[src/rtl/sseg_pkg.sv]
// Shared types and constants for the scrolling 7-seg message sequencer.
// Contents: blank nibble code, window width, FSM state enum, nibble type.
package sseg_pkg;

    localparam logic [3:0]  NIB_BLANK  = 4'hB;
    localparam int unsigned WIN_DIGITS = 4;

    typedef logic [3:0] nib_t;

    typedef enum logic [1:0] {
        IDLE  = 2'd0,
        LOAD  = 2'd1,
        DRAIN = 2'd2,
        SHOW  = 2'd3
    } state_e;

endpackage

[src/rtl/sseg_tick_gen.sv]
// Free-running prescaler for the scroll step.
// Ports:
//   clk, rst_n : clock, async active-low reset
//   clr        : synchronous clear (message commit)
//   tick       : high while the counter is all-ones
//   msb        : counter MSB (blink phase)
module sseg_tick_gen #(
    parameter int unsigned STEP_DIV_BITS = 24
) (
    input  logic clk,
    input  logic rst_n,
    input  logic clr,
    output logic tick,
    output logic msb
);

    logic [STEP_DIV_BITS-1:0] cnt;

    // Counter wraps naturally; only a commit restarts the phase.
    always_ff @(posedge clk or negedge rst_n) begin
        if (!rst_n) begin
            cnt <= '0;
        end else if (clr) begin
            cnt <= '0;
        end else begin
            cnt <= cnt + STEP_DIV_BITS'(1);
        end
    end

    assign tick = &cnt;
    assign msb  = cnt[STEP_DIV_BITS-1];

endmodule

[src/rtl/sseg_scroll_ctrl.sv]
// Message sequencer feeding the 4-digit time-multiplexed 7-seg driver.
// Buffers a nibble message from a valid/ready stream and marquee-scrolls a
// 4-digit window over it (message followed by four blanks, wrapping).
// Ports:
//   clk, rst_n          : clock, async active-low reset
//   blink_en            : only with SSEG_SCROLL_BLINK_EN; blank window on alternate half-periods
//   wr_valid/wr_ready   : message beat handshake (ready is always high)
//   wr_nib, wr_last     : message nibble and end-of-message marker
//   scroll_en           : advance window on tick when high
//   busy                : high while a message is being received (LOAD/DRAIN)
//   msg_len             : committed message length
//   digits              : {d3,d2,d1,d0}, d3 leftmost
// Optional feature macro: SSEG_SCROLL_BLINK_EN
module sseg_scroll_ctrl
    import sseg_pkg::*;
#(
    parameter int unsigned MSG_DEPTH     = 16,
    parameter int unsigned STEP_DIV_BITS = 24
) (
    input  logic                       clk,
    input  logic                       rst_n,
`ifdef SSEG_SCROLL_BLINK_EN
    input  logic                       blink_en,
`endif
    input  logic                       wr_valid,
    output logic                       wr_ready,
    input  logic [3:0]                 wr_nib,
    input  logic                       wr_last,
    input  logic                       scroll_en,
    output logic                       busy,
    output logic [$clog2(MSG_DEPTH):0] msg_len,
    output logic [15:0]                digits
);

    localparam int unsigned AW = $clog2(MSG_DEPTH);
    localparam int unsigned PW = AW + 1;
    localparam int unsigned IW = PW + 1;
    localparam logic [15:0] BLANK_WIN = {WIN_DIGITS{NIB_BLANK}};

    state_e          state, state_d;
    logic [PW-1:0]   wptr, wptr_d;
    logic [PW-1:0]   len_d;
    logic [PW-1:0]   pos, pos_d;
    logic            commit;
    logic            buf_we;
    logic [AW-1:0]   buf_idx;
    logic            tick;
    logic            tick_msb;
    logic [15:0]     win_c;
    logic [15:0]     digits_d;
    logic [IW-1:0]   span;
    logic [IW-1:0]   idx;
    nib_t            nib;
    nib_t            msg_buf [MSG_DEPTH];

    assign wr_ready = 1'b1;
    assign busy     = (state == LOAD) || (state == DRAIN);

    sseg_tick_gen #(
        .STEP_DIV_BITS(STEP_DIV_BITS)
    ) u_tick (
        .clk  (clk),
        .rst_n(rst_n),
        .clr  (commit),
        .tick (tick),
        .msb  (tick_msb)
    );

    // State register
    always_ff @(posedge clk or negedge rst_n) begin
        if (!rst_n) begin
            state <= IDLE;
        end else begin
            state <= state_d;
        end
    end

    // Next-state, buffer write and position control
    always_comb begin
        state_d = state;
        wptr_d  = wptr;
        len_d   = msg_len;
        pos_d   = pos;
        commit  = 1'b0;
        buf_we  = 1'b0;
        buf_idx = wptr[AW-1:0];
        case (state)
            IDLE, SHOW: begin
                // A new message pre-empts any scroll step in the same cycle.
                if (wr_valid) begin
                    buf_we  = 1'b1;
                    buf_idx = '0;
                    wptr_d  = PW'(1);
                    if (wr_last) begin
                        commit = 1'b1;
                        len_d  = PW'(1);
                    end else begin
                        state_d = LOAD;
                    end
                end else if (state == SHOW && tick && scroll_en &&
                             msg_len > PW'(WIN_DIGITS)) begin
                    pos_d = (pos == msg_len + PW'(3)) ? '0 : pos + PW'(1);
                end
            end
            LOAD: begin
                if (wr_valid) begin
                    buf_we = 1'b1;
                    wptr_d = wptr + PW'(1);
                    if (wr_last) begin
                        commit = 1'b1;
                        len_d  = wptr + PW'(1);
                    end else if (wptr == PW'(MSG_DEPTH - 1)) begin
                        state_d = DRAIN;
                    end
                end
            end
            DRAIN: begin
                if (wr_valid && wr_last) begin
                    commit = 1'b1;
                    len_d  = PW'(MSG_DEPTH);
                end
            end
            default: state_d = IDLE;
        endcase
        if (commit) begin
            state_d = SHOW;
            pos_d   = '0;
        end
    end

    // Control registers
    always_ff @(posedge clk or negedge rst_n) begin
        if (!rst_n) begin
            wptr    <= '0;
            msg_len <= '0;
            pos     <= '0;
            digits  <= BLANK_WIN;
        end else begin
            wptr    <= wptr_d;
            msg_len <= len_d;
            pos     <= pos_d;
            digits  <= digits_d;
        end
    end

    // Message buffer, no reset needed
    always_ff @(posedge clk) begin
        if (buf_we) begin
            msg_buf[buf_idx] <= wr_nib;
        end
    end

    // Window over V = msg followed by four blanks; pos <= L+3 so one subtract wraps
    always_comb begin
        win_c = BLANK_WIN;
        span  = IW'(msg_len) + IW'(WIN_DIGITS);
        idx   = '0;
        nib   = NIB_BLANK;
        for (int k = 0; k < int'(WIN_DIGITS); k++) begin
            idx = IW'(pos) + IW'(k);
            if (idx >= span) begin
                idx = idx - span;
            end
            if (idx < IW'(msg_len)) begin
                nib = msg_buf[idx[AW-1:0]];
            end else begin
                nib = NIB_BLANK;
            end
            win_c[4*(int'(WIN_DIGITS)-1-k) +: 4] = nib;
        end
    end

    // Output select
    always_comb begin
        digits_d = BLANK_WIN;
        if (state == SHOW) begin
            digits_d = win_c;
        end
`ifdef SSEG_SCROLL_BLINK_EN
        if (state == SHOW && blink_en && tick_msb) begin
            digits_d = BLANK_WIN;
        end
`endif
    end

`ifndef SSEG_SCROLL_BLINK_EN
    logic unused_msb;
    assign unused_msb = tick_msb;
`endif

endmodule
[config.mk]
export PLATFORM = asap7
export DESIGN_NAME = sseg_scroll_ctrl
export DESIGN_NICKNAME = d
export VERILOG_FILES = /design/src/rtl/sseg_pkg.sv /design/src/rtl/sseg_tick_gen.sv /design/src/rtl/sseg_scroll_ctrl.sv
export SDC_FILE = /design/constraint.sdc
export NUM_CORES = 1
export LEC_CHECK = 0
export BUFFER_PORTS_ARGS = -buffer_cell BUFx2_ASAP7_75t_R
export CAP_MARGIN = 5
export CORE_MARGIN = 3
export CORE_UTILIZATION = 40
export CORNER = WC
export CTS_BUF_LIST = BUFx4_ASAP7_75t_R BUFx8_ASAP7_75t_R
export CTS_CLUSTER_DIAMETER = 40
export CTS_CLUSTER_SIZE = 20
export DETAILED_ROUTE_END_ITERATION = 7
export PLACE_DENSITY = 0.63
export SYNTH_ARGS = -nofsm -noshare
export SYNTH_HDL_FRONTEND = slang
export SYNTH_HIERARCHICAL = 1
export SYNTH_MINIMUM_KEEP_SIZE = 0
export SYNTH_SLANG_ARGS = --single-unit
[constraint.sdc]
# times in ps, capacitances in fF
create_clock -name clk -period 1160 [get_ports clk]
set_input_delay 58 -clock clk [delete_from_list [all_inputs] [get_ports clk]]
set_output_delay 58 -clock clk [all_outputs]
set_load 3 [all_outputs]
# Yosys cells after proc, flatten, opt, wreduce, memory -nomap -nowiden
# Memory sizes are Yosys's and may differ from the RTL's.
# Index checks and enable logic that the tools add are counted.
[totals] reg_bits=57 latch_bits=0 ram_bits=64 romBits=0 in_bits=9 output_inout_bits=23 elab_cells=102 mem_count=1
[memory_table] name="msg_buf" words=16 width=4 rd=4 rd_clocked_by_memory_dff=0 wr=1 line_no="sseg_scroll_ctrl.sv:54" text="nib_t msg_buf [MSG_DEPTH];"
[classes] add_sub_neg=12 multipliers=0 n_div=0 order_cmp=9 eq_ne=16 shifts=0 n_mux=41 bitwise=0 n_reduce_logical=17
[ops] op="2-to-1 mux 5 bit" n=12
[ops] op="adder 24 x 1 -> 24 bit (second input constant)" n=1
[ops] op="less-than comparator 6 x 5 -> 1 bit" n=4
[ops] op="2-to-1 mux 24 bit" n=1
[ops] op="2-to-1 mux 4 bit" n=6
[ops] op="2-to-1 mux 6 bit" n=4
[ops] op="AND reduction 24 bit" n=1
[ops] op=">= comparator 6 bit" n=3
[ops] op="subtractor 6 bit" n=3
[ops] op="2-to-1 mux 16 bit" n=1
[ops] op="case mux 5 bit (3 select lines)" n=1
[ops] op="adder 5 x 2 -> 6 bit (second input constant)" n=2
[ops] op="2-to-1 mux 2 bit" n=6
[ops] op="inequality test 3 bit (second input constant)" n=4
[ops] op="adder 5 x 1 -> 5 bit (second input constant)" n=2
[ops] op="case mux 5 bit (2 select lines)" n=1
[ops] op="inequality test 2 bit (second input constant)" n=4
[ops] op="2-to-1 mux 1 bit" n=7
[ops] op="adder 5 x 1 -> 6 bit (second input constant)" n=1
[ops] op="adder 5 x 3 -> 6 bit (second input constant)" n=1
[ops] op=">= comparator 5 x 6 -> 1 bit" n=1
[ops] op="AND reduction 3 bit" n=2
[ops] op="AND reduction 6 bit" n=1
[ops] op="nonzero test 2 bit" n=3
[ops] op="other kinds (18)" n=23

# Depth between registers and ports, before layout
# Gate-level depths: netlist of the first run.
[logic_depth] depth_word=8 ltp_mapped=17

# By module
# The synthesis of the first run kept the hierarchy.
[by_module_without_submodules] mod="sseg_scroll_ctrl" instances=1 cells_each=1233 area_per_inst_um2=141.747 seq_area_each_um2=31.172
[by_module_without_submodules] mod="sseg_tick_gen" instances=1 cells_each=111 area_per_inst_um2=17.875 seq_area_each_um2=9.098

# Worst setup path after synthesis of the first run
# OpenSTA, ideal clock, no wires.
[synth_path] path_kind="reg2reg" start="register msg_len[0]" end="register digits[12]" setup_time_ps=38.7 arrival_ps=817.8 required_time_ps=1121.3 setup_slack_ps=303.5 path_stages_with_launch=18 path_buffers=3 period_less_slack_ps=856.5 path_cell_list="DFFASRHQNx1 > BUFx2 > INVx1 > NAND2x1 > INVx1 > FAx1 > INVx1 > AO32x1 > AO21x1 > OR3x1 > OAI21x1 > BUFx2 > BUFx2 > AOI22x1 > OR4x1 > AND3x1 > OA21x2 > OAI21x1"
[synth_via] elab_chain_len=6 word_cells_on_any_way=8
[synth_lines] element="from (decl)" line_no="sseg_scroll_ctrl.sv:31" text="output logic [$clog2(MSG_DEPTH):0] msg_len,"
[synth_lines] element="from (signal assigned)" line_no="sseg_scroll_ctrl.sv:140" text="msg_len <= len_d;"
[synth_lines] element="adder 5 x 3 -> 6 bit" line_no="sseg_scroll_ctrl.sv:156" text="span = IW'(msg_len) + IW'(WIN_DIGITS);"
[synth_lines] element="subtractor 5 x 6 -> 6 bit / >= comparator 5 x 6 -> 1 bit (equally long branches)" line_no="sseg_scroll_ctrl.sv:162, sseg_scroll_ctrl.sv:161"
[synth_lines] element="2-to-1 mux 6 bit" line_no="sseg_scroll_ctrl.sv:161" text="if (idx >= span) begin"
[synth_lines] element="memory read (16 x 4 bit) / less-than comparator 6 x 5 -> 1 bit (equally long branches)"
[synth_lines] element="2-to-1 mux 4 bit *" line_no="sseg_scroll_ctrl.sv:164" text="if (idx < IW'(msg_len)) begin"
[synth_lines] element="2-to-1 mux 16 bit *" line_no="sseg_scroll_ctrl.sv:176" text="if (state == SHOW) begin"
[synth_lines] element="net digits_d[12]" line_no="sseg_scroll_ctrl.sv:50" text="logic [15:0] digits_d;"
[synth_lines] element="to (signal assigned)" line_no="sseg_scroll_ctrl.sv:142" text="digits <= digits_d;"
[synth_lines] element="to (decl)" line_no="sseg_scroll_ctrl.sv:32" text="output logic [15:0] digits"
# Mark *: on every way through the listed nets, which the timed path passes. The rest lies on a longest branch.
# A chain may end at the register's enable or synchronous reset.

# Worst setup path after layout of the first run
[layout_path] start="register msg_len[2]" end="register digits[13]"
# Same word-level chain as after synthesis.

==> impl_metrics.yaml, run 1 <==
setup_path:
  crit_slowest_cell: "DFFASRHQNx1"
  crit_path_frequent_cell: "AO21x1"
  reg2reg_from: "msg_len[2]"
  cp-end-kind: "register"
  cp_data_arrival_time_ps: 1023
  cp.required_ps: 1242
  slowest_delay_ps: 167
  critPathLaunch: "msg_len[2]"
  path_cells: "INVx1 -> AO32x1 -> AO21x1 -> OA21x2 -> OAI21x1 -> AO21x1 -> MAJx2 -> AO21x1 -> AOI221x1 -> OAI21x1"
  crit_type: "reg -> reg"
  startpoint_type: "register"
  cp_max_fo: 13
global_route:
  grt_max_degree: 65
  grt.overflow.total: 0
  track_usage_pct: 7.49
  grt_pass1_wl_um: 6400
  grt_pass1_vias: 10999
run:
  maxCapViolCount: 0
timing:
  maxSlewViolCount: 0
  fin_ws_ps: 219
  tns_ps: 0
  setup_viol: 0
  whs_ps: 7.76
  max_slew_margin_pct: 16.1
  hold_violations: 0
  min_period_over_period_pct: 81.1
  rsz0062_at_grt: "false"
  worstMarginPinSlew_ps: 268
  fin_skew_ps: 9.21
  clock.fmax_mhz: 1060
  min_period_ps: 941
synth:
  synth.avg_cell_area_um2: 0.119
  netlist_area_um2: 160
  synth_warnings: 33
  synthCells: 1343
drt:
  wl_per_cell_um: 2.87
  m4WireLength_um: 452
  drt-m2-wl_um: 1690
  drc: 0
  dr_wl_m3_um: 2100
  vias_per_cell: 8.56
  drt_wl_total_um: 4360
  antenna_left: 0
  vias: 13030
  first_iter_violations: 417
  firstDrtPassIters: 4
cells_and_area:
  drive_gt1_share_pct: 33.8
  fillCellCount: 2048
  finalNetCount: 1378
  num_antenna_cells: 0
  layout_common_cells: "AND2x2, AO21x1, NAND2x1"
  final_area_um2: 166
  area_growth_pct: 4.23
  final_common_cell: "AND2x2"
floorplanning:
  die_area_um2: 675
  dieHeight_um: 26.0
  core_um2: 393
  die_w_um: 26.0
  initial_utilization_pct: 40.6
  num_rows: 73
  io_pins: 32
clock_tree:
  clk_pin_slew_ps: 26
  cts_max_level: 4
  cts.sinks: 121
  numCtsBuffers: 17
  clockBufferDepth: 2
  tritoncts: "done"
  root_buffer: "BUFx4"
  clk_latency_ps: 120
place:
  gp_congestion: 0.614
  dpl_cell_area_um2: 161
  place.port_buffers: 30
  dpl_worst_slack_ps: 249
  place_hpwl_um: 3170
power:
  p_leak_nw: 1910
  ir_drop_mv: 1.25
  power_density_nw_per_um2: 4110
run_status:
  status: "finished, final reports clean"
min_path:
  min_path_type: "in -> async"
metrics by stage:
stage	utilization (%)	power, mW	instances
floorplan	-	0.531	1399
global placement	41.1	0.587	1484
detailed placement	41.1	0.588	1484
CTS	42.4	0.680	1523
global route	42.4	0.706	1523
finish	42.4	0.683	1523
worst max-delay path: cells and delay by family (launching register included):
kind / cells / cell delay, ps
DFF: 1 / 167
adders and majority gates: 1 / 74
AOI/OAI and AO/OA: 8 / 518
buffers and inverters: 1 / 133
final cells by class:
cell class                      count  area, µm²  area share [%]
Multi-Input combinational cell   1039        108            64.6
Sequential cell                   121       40.3            24.2
Tap cell                          146       4.26            2.56
Timing Repair Buffer               52       3.86            2.32
Clock buffer                       22       3.70            2.23
Inverter                           75       3.35            2.02
Tie cell                           58       2.54            1.53
Clock inverter                     10      0.816           0.491
final timing paths:
kind | slack (ps) | to | cells after the start
max in group asynchronous | 958 | digits[8] | 5
max reg2reg | 219 | digits[13] | 10
min in group clk | 10 | msg_buf[4][2] | 2
min reg2reg | 83 | u_tick/cnt[23] | 1
max | 219 | digits[13] | 10
min | 8 | digits[13] | 4
repair_timing:
action	CTS	global route
endpoints found under the hold margin	40	0
endpoints found under the setup margin	0	0
gates resized for setup	0	0
setup buffers	0	0
hold buffers	7	0
registers in the layout, indices dropped and copies added, names as in the netlist:
register / count
msg_len: 5
wptr: 5
u_tick/cnt: 24
msg_buf: 64
pos: 5
digits: 16
state: 2
power breakdown:
group	internal (mW)	leakage [nW]	switching [mW]
clock network	0.0510	82.0	0.0404
logic	0.202	1500	0.182
registers	0.145	330	0.0613
metal layers:
layer  part of all wire (%)  track usage, %
M2                       39            17.5
M5                      2.6            1.69
M7                        0               0
M3                       48            14.8
M4                       10            2.25
M6                        0               0
Note: power is estimated with default switching activity, not from simulation.
==> inputs of run 2 (changes only) <==
ABC_AREA = 1   (was unset)
PLACE_DENSITY = 0.65   (was 0.63)
clock period = 805 ps   (was 1160 ps; I/O delays follow)
==> run 2 against run 1 <==
Worst hold slack lost 3.0 ps; first-iteration DRC count shrank 45%; clock power grew 44%; synthesized area grew 5.7%; clock skew is essentially flat; via count shrank 3.2%; maximum frequency grew 21%; synthesized cell count grew 7.2%; critical path type unchanged; critical endpoint is now digits[4].
==> impl_metrics.yaml, run 2 <==
run_status:
  status: "finished, final reports clean"
floorplanning:
  num_rows: 75
  die_area_um2: 704
  die_w_um: 26.5
  initial_utilization_pct: 40.7
  io_pins: 32
  dieHeight_um: 26.5
  core_um2: 414
drt:
  antenna_left: 0
  wl_per_cell_um: 2.47
  vias: 12618
  dr_wl_m3_um: 1980
  drt-m2-wl_um: 1740
  m4WireLength_um: 372
  drt_wl_total_um: 4180
  first_iter_violations: 231
  firstDrtPassIters: 4
  drc: 0
  vias_per_cell: 7.47
timing:
  min_period_ps: 780
  worstMarginPinSlew_ps: 248
  fin_skew_ps: 9.24
  setup_viol: 0
  whs_ps: 4.75
  min_period_over_period_pct: 96.9
  tns_ps: 0
  clock.fmax_mhz: 1280
  maxSlewViolCount: 0
  hold_violations: 0
  max_slew_margin_pct: 22.5
synth:
  netlist_area_um2: 169
  synthCells: 1440
  synth_warnings: 33
  synth.avg_cell_area_um2: 0.117
power:
  seqPwrFrac_pct: 32.5
  p_leak_nw: 2240
  intPower_mw: 0.398
  power_density_nw_per_um2: 4120
  netSwitchingFraction_pct: 46.5
  netSwitchingPower_mw: 0.348
  ir_drop_mv: 1.28
  clkPwrFrac_pct: 17.7
  power.total_mw: 0.748
  combPwrFrac_pct: 49.9
setup_path:
  crit_path_frequent_cell: "OAI21x1"
  crit_slowest_cell: "DFFASRHQNx1"
  cp.required_ps: 893
  cp-end-kind: "register"
  slowest_delay_ps: 112
  startpoint_type: "register"
  path_cells: "BUFx5 -> INVx1 -> NAND2x1 -> AOI22x1 -> NOR2x1 -> OAI21x1 -> AOI21x1 -> BUFx3 -> OAI21x1 -> NAND2x2 -> BUFx6f -> NOR2x1 -> OAI21x1 -> AOI21x1 -> OAI21x1 -> NAND3x1"
  reg2reg_from: "pos[1]"
  cp_max_fo: 13
  crit_type: "reg -> reg"
  cp_data_arrival_time_ps: 868
  critPathLaunch: "pos[1]"
clock_tree:
  cts.sinks: 121
  tritoncts: "done"
  cts_max_level: 4
  root_buffer: "BUFx4"
  clk_latency_ps: 124
  numCtsBuffers: 17
  clk_pin_slew_ps: 28
  clockBufferDepth: 2
min_path:
  min_path_type: "in -> async"
global_route:
  grt_max_degree: 37
  grt_pass1_wl_um: 6330
  grt.overflow.total: 0
  track_usage_pct: 7.09
  grt_pass1_vias: 11080
cells_and_area:
  num_antenna_cells: 0
  largest_reg_flops: 64
  area_growth_pct: 7.57
  drive_gt1_share_pct: 18.8
  fillCellCount: 2137
  finalNetCount: 1541
  final_common_cell: "AOI21x1"
  layout_common_cells: "AOI21x1, NAND2x1, NOR2x1"
  top_register: "msg_buf"
  post-route-util_pct: 43.8
  reg_top3: "msg_buf (64), u_tick/cnt (24), digits (16)"
place:
  place.port_buffers: 30
  gp_congestion: 0.609
  place_hpwl_um: 3300
run:
  maxCapViolCount: 0
==> run 2: cell types whose count changed in the layout (fill, tap and decap cells not counted), sizes merged, moves of 55 or more <==
| cell | change |
|---|---|
| OAI21 | +108 |
| INV | +70 |
| AND2 | -130 |
| NAND2 | +97 |
| OR4 | -59 |
| AND3 | -61 |
| BUF | +55 |
| AOI21 | +210 |
| NOR2 | +130 |
==> run 2: worst max-delay path, delay by kind of cell, from the launching register on <==
family / cells / cell delay, ps
buf+inv: 4 / 214
compound gates: 7 / 218
simple gates: 5 / 187
flops: 1 / 112
==> run 2: power groups by stage <==
stage	Clock (mW)	Sequential, mW	Combinational, mW
floorplan	0	0.204	0.354
global placement	0	0.245	0.363
detailed placement	0	0.245	0.366
CTS	0.134	0.241	0.369
global route	0.139	0.244	0.392
finish	0.132	0.243	0.373
==> run 2: what timing repair did <==
item | 4_1_cts | 5_1_grt
pin swaps | 2 | 3
hold buffers | 10 | 1
setup buffers | 3 | 18
endpoints found under the hold margin | 81 | 1
resized for setup | 1 | 6
setup endpoints to repair | 7 | 14
==> run 2: metal layers <==
metal  vias to the layer above  global-route usage, %  part of all wire [%]
M5                           2                   1.50                   1.9
M4                          48                   1.91                   8.9
M3                         690                   13.7                    47
M6                           0                      0                     0
M2                        7074                   17.3                    42
M1                        4804                      -                     -
M7                           -                      0                     0
==> run 2: layout make-up <==
| class | instances | area, µm² | area share, % |
|---|---|---|---|
| clock buffer | 18 | 3.00 | 1.65 |
| clock inverter | 14 | 2.06 | 1.13 |
| inverter | 144 | 6.72 | 3.70 |
| multi-input combinational | 1074 | 113 | 62.5 |
| sequential | 121 | 40.3 | 22.2 |
| tap | 150 | 4.37 | 2.41 |
| tie | 58 | 2.54 | 1.40 |
| timing repair buffer | 111 | 9.07 | 5.00 |
==> run 2: stage by stage <==
step	setup slack [ps]	std cells	area, µm²
2_1_floorplan	52.9	1496	171
4_1_cts	1.22	1671	180
3_3_place_gp	4.84	1626	174
6_report	25.0	1690	182
3_5_place_dp	-12.0	1626	174
5_1_grt	-0.645	1690	182
==> run 2: final timing paths <==
check | end | slack, ps | depth (start not counted)
hold reg to reg | u_tick/cnt[20] | 90 | 1
setup reg to reg | digits[4] | 25 | 16
hold / removal | digits[2] | 5 | 3
max in group asynchronous | digits[9] | 689 | 3
min in group clk | msg_buf[8][3] | 10 | 3
setup / recovery | digits[4] | 25 | 16
==> inputs of run 3 (changes only) <==
MAX_ROUTING_LAYER = M5   (was unset)
==> run 3 against run 2 <==
Final area is 0.24% lower; critical path type unchanged; maximum frequency shrank 0.65%; power fell by 1.2%.
==> impl_metrics.yaml, run 3 (synthesis gave the netlist of run 2 again) <==
floorplanning:
  core_um2: 414
  initial_utilization_pct: 40.7
  die_w_um: 26.5
  die_area_um2: 704
  io_pins: 32
  dieHeight_um: 26.5
  num_rows: 75
setup_path:
  crit_path_frequent_cell: "NAND2x1"
  crit_type: "reg -> reg"
  startpoint_type: "register"
  cp_data_arrival_time_ps: 897
  cp.required_ps: 917
  crit_family: "simple AND/OR/NAND/NOR gates"
  critPathLaunch: "msg_len[0]"
  path_buf_inv: 3
  crit_slowest_cell: "DFFASRHQNx1"
  reg2reg_from: "msg_len[0]"
  slowest_delay_ps: 117
  cp-end-kind: "register"
  cp_max_fo: 9
  path_cells: "INVx2 -> NAND2x1 -> INVx1 -> FAx1 -> MAJx2 -> MAJx2 -> AO21x1 -> NAND2x2 -> NAND2x1 -> NAND2x1 -> BUFx2 -> AOI21x1 -> NAND2x1 -> AOI21x1 -> OAI21x1 -> NAND3x1"
timing:
  rsz0062_at_grt: "false"
  max_slew_margin_pct: 22.8
  hold_violations: 0
  clock.fmax_mhz: 1270
  min_period_over_period_pct: 97.5
  setup_viol: 0
  min_period_ps: 785
  fin_skew_ps: 10.1
  maxSlewViolCount: 0
  worstMarginPinSlew_ps: 247
  fin_ws_ps: 20.0
drt:
  drt_wl_total_um: 4150
  antenna_left: 0
  first_iter_violations: 233
  vias_per_cell: 7.42
  vias: 12584
  wl_per_cell_um: 2.45
  firstDrtPassIters: 4
  drc: 0
cells_and_area:
  reg_top3: "msg_buf (64), u_tick/cnt (24), digits (16)"
  area_growth_pct: 7.31
  drive_gt1_share_pct: 19.1
  fillCellCount: 2111
  top_register: "msg_buf"
  num_antenna_cells: 0
  layout_common_cells: "AOI21x1, NAND2x1, NOR2x1"
  largest_reg_flops: 64
  final_area_um2: 181
  final_common_cell: "AOI21x1"
  finalNetCount: 1546
clock_tree:
  cts.sinks: 121
  tritoncts: "done"
  cts_max_level: 4
  root_buffer: "BUFx4"
  numCtsBuffers: 17
  clockBufferDepth: 2
  clk_latency_ps: 125
  clk_pin_slew_ps: 27
place:
  dpl_cell_area_um2: 174
  gp_congestion: 0.671
  dpl_worst_slack_ps: -11.2
  place_hpwl_um: 3290
  place.port_buffers: 30
power:
  power.total_mw: 0.739
  ir_drop_mv: 1.46
  power_density_nw_per_um2: 4080
  p_leak_nw: 2250
min_path:
  min_path_type: "in -> async"
global_route:
  grt_max_degree: 37
  grt.overflow.total: 0
  grt_pass1_vias: 11175
  grt_pass1_wl_um: 6340
  track_usage_pct: 9.21
run_status:
  status: "finished, final reports clean"
run:
  maxCapViolCount: 0
## run 3: final cells by class
cell class | count | area (µm²) | share of cell area (%)
Multi-Input combinational cell | 1074 | 113 | 62.7
Sequential cell | 121 | 40.3 | 22.2
Timing Repair Buffer | 116 | 9.54 | 5.27
Inverter | 144 | 6.72 | 3.71
Tap cell | 150 | 4.37 | 2.42
Clock buffer | 20 | 3.21 | 1.77
Tie cell | 58 | 2.54 | 1.40
Clock inverter | 12 | 0.948 | 0.523
## run 3: worst paths after layout
check	endpoint	slack, ps	depth (start not counted)
worst max-delay path	digits[15]	20	16
worst min-delay path	digits[14]	5	3
worst max register to register	digits[15]	20	16
worst min register to register	u_tick/cnt[20]	91	1
max in group asynchronous	digits[9]	691	3
min in group clk	pos[0]	8	4
## run 3: worst min-delay path, cell delays in order
cell and delay, ps:
BUFx2 20, BUFx3 27, BUFx2 92
## run 3: per-stage QoR
step	TNS, ps	instances	utilization [%]	hold WS (ps)
detailed placement	-37.5	1626	41.9	71.5
CTS	-1.98	1671	43.2	1.11
floorplan	0	1496	-	-2.59
global route	0	1695	43.7	0.863
finish	0	1695	43.7	4.85
global placement	-0.00883	1626	41.9	69.7
## run 3: repair_timing
item,CTS,global route
pin swaps,2,1
setup buffers,3,23
hold endpoints to repair,80,1
resized for setup,2,2
gates cloned,0,0
setup endpoints to repair,7,16
hold buffers,10,1
## run 3: routing by layer
layer	global-route usage, %	wire length [µm]
M2	17.3	1740
M3	13.7	1970
M4	1.83	358
M5	1.58	84
M6	-	0
M7	-	0
## run 3: power breakdown
group | internal (mW) | leakage, nW | switching [mW]
clock | 0.0648 | 73.9 | 0.0581
sequential | 0.178 | 334 | 0.0649
combinational | 0.154 | 1840 | 0.217
total | 0.397 | 2250 | 0.340
